## src/rtl/od_line_pkg.sv

```systemverilog
// Shared types and default timing for the open-drain line receiver.
package od_line_pkg;

    typedef enum logic [1:0] {
        ST_IDLE     = 2'd0,
        ST_LOW      = 2'd1,
        ST_RST_HOLD = 2'd2
    } state_e;

    localparam int unsigned DEF_DATA_W = 8;
    localparam int unsigned DEF_T_MIN  = 4;
    localparam int unsigned DEF_T_THR  = 20;
    localparam int unsigned DEF_T_RST  = 100;
    localparam int unsigned DEF_T_IDLE = 200;

    // Bits needed to hold 0..max_val, never less than one.
    function automatic int unsigned cnt_w(input int unsigned max_val);
        if (max_val < 1) begin
            cnt_w = 1;
        end else begin
            cnt_w = $clog2(max_val + 1);
        end
    endfunction

endpackage

```

## src/rtl/od_line_sync.sv

```systemverilog
// Two-flop synchronizer for the asynchronous open-drain wire; idles high.
module od_line_sync (
    input  logic clk,
    input  logic rst_n,
    input  logic d_in,
    output logic d_sync
);

    logic sync1_q, sync1_d;
    logic sync2_q, sync2_d;

    always_comb begin
        sync1_d = d_in;
        sync2_d = sync1_q;
    end

    always_ff @(posedge clk or negedge rst_n) begin
        if (!rst_n) begin
            sync1_q <= 1'b1;
            sync2_q <= 1'b1;
        end else begin
            sync1_q <= sync1_d;
            sync2_q <= sync2_d;
        end
    end

    assign d_sync = sync2_q;

endmodule

```

## src/rtl/od_line_rx.sv

```systemverilog
// Open-drain line receiver: measures low-pulse widths, decodes bits, bus
// resets and glitches, and assembles LSB-first words onto a valid/ready port.
module od_line_rx
    import od_line_pkg::*;
#(
    parameter int unsigned DATA_W = DEF_DATA_W,
    parameter int unsigned T_MIN  = DEF_T_MIN,
    parameter int unsigned T_THR  = DEF_T_THR,
    parameter int unsigned T_RST  = DEF_T_RST,
    parameter int unsigned T_IDLE = DEF_T_IDLE
) (
    input  logic              clk,
    input  logic              rst_n,
    input  logic              line_in,
    output logic [DATA_W-1:0] rx_data,
    output logic              rx_valid,
    input  logic              rx_ready,
    output logic              bus_rst,
    output logic              glitch,
    output logic              frame_err,
    output logic              overrun
);

    localparam int unsigned LO_W   = cnt_w(T_RST);
    localparam int unsigned IDLE_W = cnt_w(T_IDLE);
    localparam int unsigned BC_W   = cnt_w(DATA_W - 1);

    localparam logic [LO_W-1:0]   LO_ONE    = LO_W'(1);
    localparam logic [LO_W-1:0]   LO_MIN    = LO_W'(T_MIN);
    localparam logic [LO_W-1:0]   LO_THR    = LO_W'(T_THR);
    localparam logic [LO_W-1:0]   LO_RST    = LO_W'(T_RST);
    localparam logic [LO_W-1:0]   LO_RST_M1 = LO_W'(T_RST - 1);
    localparam logic [IDLE_W-1:0] IDLE_ONE  = IDLE_W'(1);
    localparam logic [IDLE_W-1:0] IDLE_LAST = IDLE_W'(T_IDLE - 1);
    localparam logic [BC_W-1:0]   BIT_ONE   = BC_W'(1);
    localparam logic [BC_W-1:0]   BIT_LAST  = BC_W'(DATA_W - 1);

    logic s;

    state_e              state_q,     state_d;
    logic [LO_W-1:0]     lo_cnt_q,    lo_cnt_d;
    logic [IDLE_W-1:0]   idle_cnt_q,  idle_cnt_d;
    logic [BC_W-1:0]     bit_cnt_q,   bit_cnt_d;
    logic [DATA_W-2:0]   shreg_q,     shreg_d;
    logic [DATA_W-1:0]   rx_data_q,   rx_data_d;
    logic                rx_valid_q,  rx_valid_d;
    logic                bus_rst_q,   bus_rst_d;
    logic                glitch_q,    glitch_d;
    logic                frame_err_q, frame_err_d;
    logic                overrun_q,   overrun_d;

    logic                bit_valid;
    logic                bit_val;
    logic [DATA_W-1:0]   word;

    od_line_sync u_sync (
        .clk    (clk),
        .rst_n  (rst_n),
        .d_in   (line_in),
        .d_sync (s)
    );

    always_comb begin
        state_d     = state_q;
        lo_cnt_d    = lo_cnt_q;
        idle_cnt_d  = idle_cnt_q;
        bit_cnt_d   = bit_cnt_q;
        shreg_d     = shreg_q;
        rx_data_d   = rx_data_q;
        rx_valid_d  = rx_valid_q && !rx_ready;
        bus_rst_d   = 1'b0;
        glitch_d    = 1'b0;
        frame_err_d = 1'b0;
        overrun_d   = 1'b0;
        bit_valid   = 1'b0;
        bit_val     = 1'b0;
        word        = '0;

        unique case (state_q)
            ST_IDLE: begin
                if (!s) begin
                    state_d    = ST_LOW;
                    lo_cnt_d   = LO_ONE;
                    idle_cnt_d = '0;
                end else if (bit_cnt_q != '0) begin
                    // Partial word pending: abandon it after T_IDLE high cycles.
                    if (idle_cnt_q == IDLE_LAST) begin
                        frame_err_d = 1'b1;
                        bit_cnt_d   = '0;
                        idle_cnt_d  = '0;
                    end else begin
                        idle_cnt_d = idle_cnt_q + IDLE_ONE;
                    end
                end else begin
                    idle_cnt_d = '0;
                end
            end

            ST_LOW: begin
                if (!s) begin
                    if (lo_cnt_q == LO_RST_M1) begin
                        lo_cnt_d  = LO_RST;
                        bus_rst_d = 1'b1;
                        bit_cnt_d = '0;
                        state_d   = ST_RST_HOLD;
                    end else begin
                        lo_cnt_d = lo_cnt_q + LO_ONE;
                    end
                end else begin
                    state_d = ST_IDLE;
                    if (lo_cnt_q < LO_MIN) begin
                        glitch_d = 1'b1;
                    end else begin
                        bit_valid = 1'b1;
                        bit_val   = (lo_cnt_q < LO_THR);
                    end
                end
            end

            ST_RST_HOLD: begin
                if (s) begin
                    state_d = ST_IDLE;
                end
            end

            default: begin
                state_d = ST_IDLE;
            end
        endcase

        // New bit enters at the MSB so the first bit lands in bit 0 of the word.
        if (bit_valid) begin
            word    = {bit_val, shreg_q};
            shreg_d = word[DATA_W-1:1];
            if (bit_cnt_q == BIT_LAST) begin
                bit_cnt_d = '0;
                if (!rx_valid_q || rx_ready) begin
                    rx_data_d  = word;
                    rx_valid_d = 1'b1;
                end else begin
                    overrun_d = 1'b1;
                end
            end else begin
                bit_cnt_d = bit_cnt_q + BIT_ONE;
            end
        end
    end

    always_ff @(posedge clk or negedge rst_n) begin
        if (!rst_n) begin
            state_q     <= ST_IDLE;
            lo_cnt_q    <= '0;
            idle_cnt_q  <= '0;
            bit_cnt_q   <= '0;
            shreg_q     <= '0;
            rx_data_q   <= '0;
            rx_valid_q  <= 1'b0;
            bus_rst_q   <= 1'b0;
            glitch_q    <= 1'b0;
            frame_err_q <= 1'b0;
            overrun_q   <= 1'b0;
        end else begin
            state_q     <= state_d;
            lo_cnt_q    <= lo_cnt_d;
            idle_cnt_q  <= idle_cnt_d;
            bit_cnt_q   <= bit_cnt_d;
            shreg_q     <= shreg_d;
            rx_data_q   <= rx_data_d;
            rx_valid_q  <= rx_valid_d;
            bus_rst_q   <= bus_rst_d;
            glitch_q    <= glitch_d;
            frame_err_q <= frame_err_d;
            overrun_q   <= overrun_d;
        end
    end

    assign rx_data   = rx_data_q;
    assign rx_valid  = rx_valid_q;
    assign bus_rst   = bus_rst_q;
    assign glitch    = glitch_q;
    assign frame_err = frame_err_q;
    assign overrun   = overrun_q;

endmodule

```

## config.mk

```make
export PLATFORM = ihp-sg13g2
export DESIGN_NAME = od_line_rx
export DESIGN_NICKNAME = d
export VERILOG_FILES = /design/src/rtl/od_line_pkg.sv /design/src/rtl/od_line_sync.sv /design/src/rtl/od_line_rx.sv
export SDC_FILE = /design/constraint.sdc
export NUM_CORES = 1
export LEC_CHECK = 0
export BUFFER_PORTS_ARGS = -buffer_cell sg13g2_buf_2
export CORE_UTILIZATION = 58
export DETAILED_ROUTE_END_ITERATION = 7
export GPL_TIMING_DRIVEN = 0
export PLACE_DENSITY = 0.79
export SLEW_MARGIN = 5
export SYNTH_ARGS = -nofsm -noshare
export SYNTH_HDL_FRONTEND = slang
export SYNTH_HIERARCHICAL = 1
export SYNTH_SLANG_ARGS = --single-unit
```

## constraint.sdc

```tcl
create_clock -name clk -period 1.45 [get_ports clk]
set_clock_uncertainty 0.05 [all_clocks]
set_input_delay 0.29 -clock clk [delete_from_list [all_inputs] [get_ports clk]]
set_output_delay 0.29 -clock clk [all_outputs]
set_load 0.01 [all_outputs]
```

==> impl_metrics.ini <==
[status]
status = completed

[final_layout]
stdcell_count = 218
utilization = 0.6958
area_delta_synth_final_pct = 10.92
nNetsFinal = 218
drive_above_1_share = 0.1606
n_antenna_cell = 0

[yosys]
syn-cell-area_mm2 = 0.003438
syn_inst = 178
synth_cell_types = 29
synth_most_common_cell = dfrbpq_1
avgSynthCellArea_um2 = 19.32
synth_top_cells_by_count = 42 x dfrbpq_1, 19 x o21ai_1, 17 x nand2_1, 17 x nor2_1, 16 x mux2_1
ys_top_cells_by_area = dfrbpq_1 60%, mux2_1 8.4%, o21ai_1 5.0%, nand2_1 3.6%, nor2_1 3.6%
ys_ff_latch = 42
yosys_warnings = 4
synth_top_flop_cell = dfrbpq_1
synth_top_area_frac = 0.5984
synth.net_count = 182
seq_area_frac_synth = 0.5984
yosys.area.top_type = dfrbpq_1

[pwr]
max-vdd-ir-drop_mv = 3.846
p_total_w = 0.002533
power.switching_w = 0.0004628
p_seq_frac = 0.715
clockPowerShare = 0.198
leakagePower_nw = 125.1
switching_share = 0.1827
combPwrFrac = 0.087
intPower_w = 0.002070
powerDensity_mw_per_mm2 = 664.1

[global_routing]
grt_first_pass_wirelength_mm = 8.748
grt_max_degree = 9
grt_pass1_vias = 1400
grt_usage = 0.06308
globalRouteOverflowTotal = 0
antenna_found_initial = 0

[sta]
slew_headroom = 0.8966
setup_viol = 0
rsz0062_at_grt = no
drv_fanout = 0
period_needed_ps = 1286
fmax_mhz = 777.5
fin_crit_sh = 0.8870
final.setup.tns_ps = 0
tightest_slew_ps = 259.3
slew_violations = 0
hold_viol = 0

[cts]
clkTransAtPathRegs_ps = 40
h-tree-depth = 3
cts_hold_buf = 0
insertion_delay_ps = 220
clockBufferDepth = 2
cts_sinks = 42
cts_tree = built
cts_setup_buffers = 0
root_buffer = buf_4
cts_buffers = 9
ctsResizeCount = 0

[worst_setup_path]
worstReg2RegEnd = shreg_q[2]
cp-end-kind = register
rr_worst_depth = 7
slowest_delay_ps = 190
crit_chain = buf_4, buf_1, nand3b_1, a21oi_2, buf_2, buf_2, mux2_1
r2r_start = state_q[1]
cp-endpoint = shreg_q[2]
reg2reg_slack_ps = 160
crit_top_cell = buf_2
startpoint = state_q[1]
crit_type = register to register
crit_required_ps = 1510
crit_path_start_kind = register
crit_slowest_cell = mux2_1
critical_path_arrival_ps = 1340
cp_max_fo = 8

[route]
remaining_drc_errors = 0
dr.pass1.iters = 4
antenna_left = 0
wl_mm = 5.226
vias = 1402
vias_per_cell = 6.431
detail_route.wl_per_cell_um = 23.97
drtIter0Drc = 89

[placed_design]
dp_hpwl_mm = 3.896
place_congestion = 0.4549
portBuffers = 16
dpl.cell_count = 203

[die]
die_w_um = 112.0
boundaryPins = 17
coreArea_mm2 = 0.005481
fp.dieH_um = 112.0
rows = 19
start_util = 0.6273
taps = 0
die_area_mm2 = 0.01254

[hold_path]
holdCritPathClass = input pin to register

[flow_run]
drv_cap = 0
==> critical path, delay by kind of cell (launching register included) <==
family          cells  cell delay [ps]
buf+inv             4              450
mux                 1              190
flops               1              180
simple gates        1              160
compound gates      1              130
==> placed cells by master, fill, tap and decap left out, types with 10 or more instances in the layout <==
master and n:
a21oi_1 10, buf_2 19, buf_4 10, dfrbpq_1 42, inv_1 11, mux2_1 16, nand2_1 17, nor2_1 17
o21ai_1 19
==> sequential cells by signal, indices dropped and copies added, names as in the netlist <==
name            cells
bit_cnt_q           3
lo_cnt_q            7
rx_valid            1
overrun             1
idle_cnt_q          8
bus_rst             1
rx_data             8
shreg_q             7
u_sync/d_sync       1
state_q             2
u_sync/sync1_q      1
glitch              1
frame_err           1
==> layer usage <==
layer	global-route usage	vias to the layer above	routed length (um)
Metal5	0	-	0
Metal2	0.1778	650	2946
Metal4	0	0	132
Metal1	-	722	-
Metal3	0.08609	30	2146
==> stage by stage <==
stage | worst slack [ps] | cell area [um2] | hold WS, ps
3_5_place_dp | 107.2 | 3649 | 142.6
3_3_place_gp | 244.2 | 3583 | 134.8
6_report | 163.9 | 3814 | 121.1
5_1_grt | 58.14 | 3814 | 95.44
2_1_floorplan | 361.8 | 3438 | 133.6
4_1_cts | 91.46 | 3812 | 112.6
==> power by group through the flow <==
stage | sequential, W | clock (W) | combinational [W]
6_report | 0.00181 | 0.000503 | 0.000219
3_3_place_gp | 0.00182 | 0 | 0.000197
4_1_cts | 0.00181 | 0.000520 | 0.000221
3_5_place_dp | 0.00183 | 0 | 0.000218
5_1_grt | 0.00182 | 0.000569 | 0.000252
2_1_floorplan | 0.00181 | 0 | 0.000156
==> how the worst min path moves through the flow <==
stage,cells after the start,slack [ps],end,from
floorplan,0,130,u_sync/d_sync,u_sync/sync1_q
global route,2,100,u_sync/sync1_q,line_in
global placement,0,130,u_sync/d_sync,u_sync/sync1_q
CTS,2,110,u_sync/sync1_q,line_in
finish,2,120,u_sync/sync1_q,line_in
detailed placement,0,140,u_sync/d_sync,u_sync/sync1_q
==> kinds of logic (layout without fill, tap and decap cells) <==
family / after synthesis / count (layout) / share of synthesized area
xor+xnor: 3 / 3 / 0.01267
flops: 42 / 42 / 0.5984
mux: 16 / 16 / 0.08443
compound gates: 34 / 34 / 0.09497
simple gates: 71 / 71 / 0.1836
buf+inv: 12 / 52 / 0.02586
==> area by class of cell <==
| cell class | instances | area [um2] |
|---|---|---|
| Buffer | 4 | 39.92 |
| Clock inverter | 6 | 32.66 |
| Sequential cell | 42 | 2058 |
| Multi-Input combinational cell | 124 | 1292 |
| Timing Repair Buffer | 25 | 212.3 |
| Clock buffer | 9 | 130.6 |
| Inverter | 8 | 48.99 |
| Fill cell | 255 | 1667 |
(Power assumes the default switching activity.)
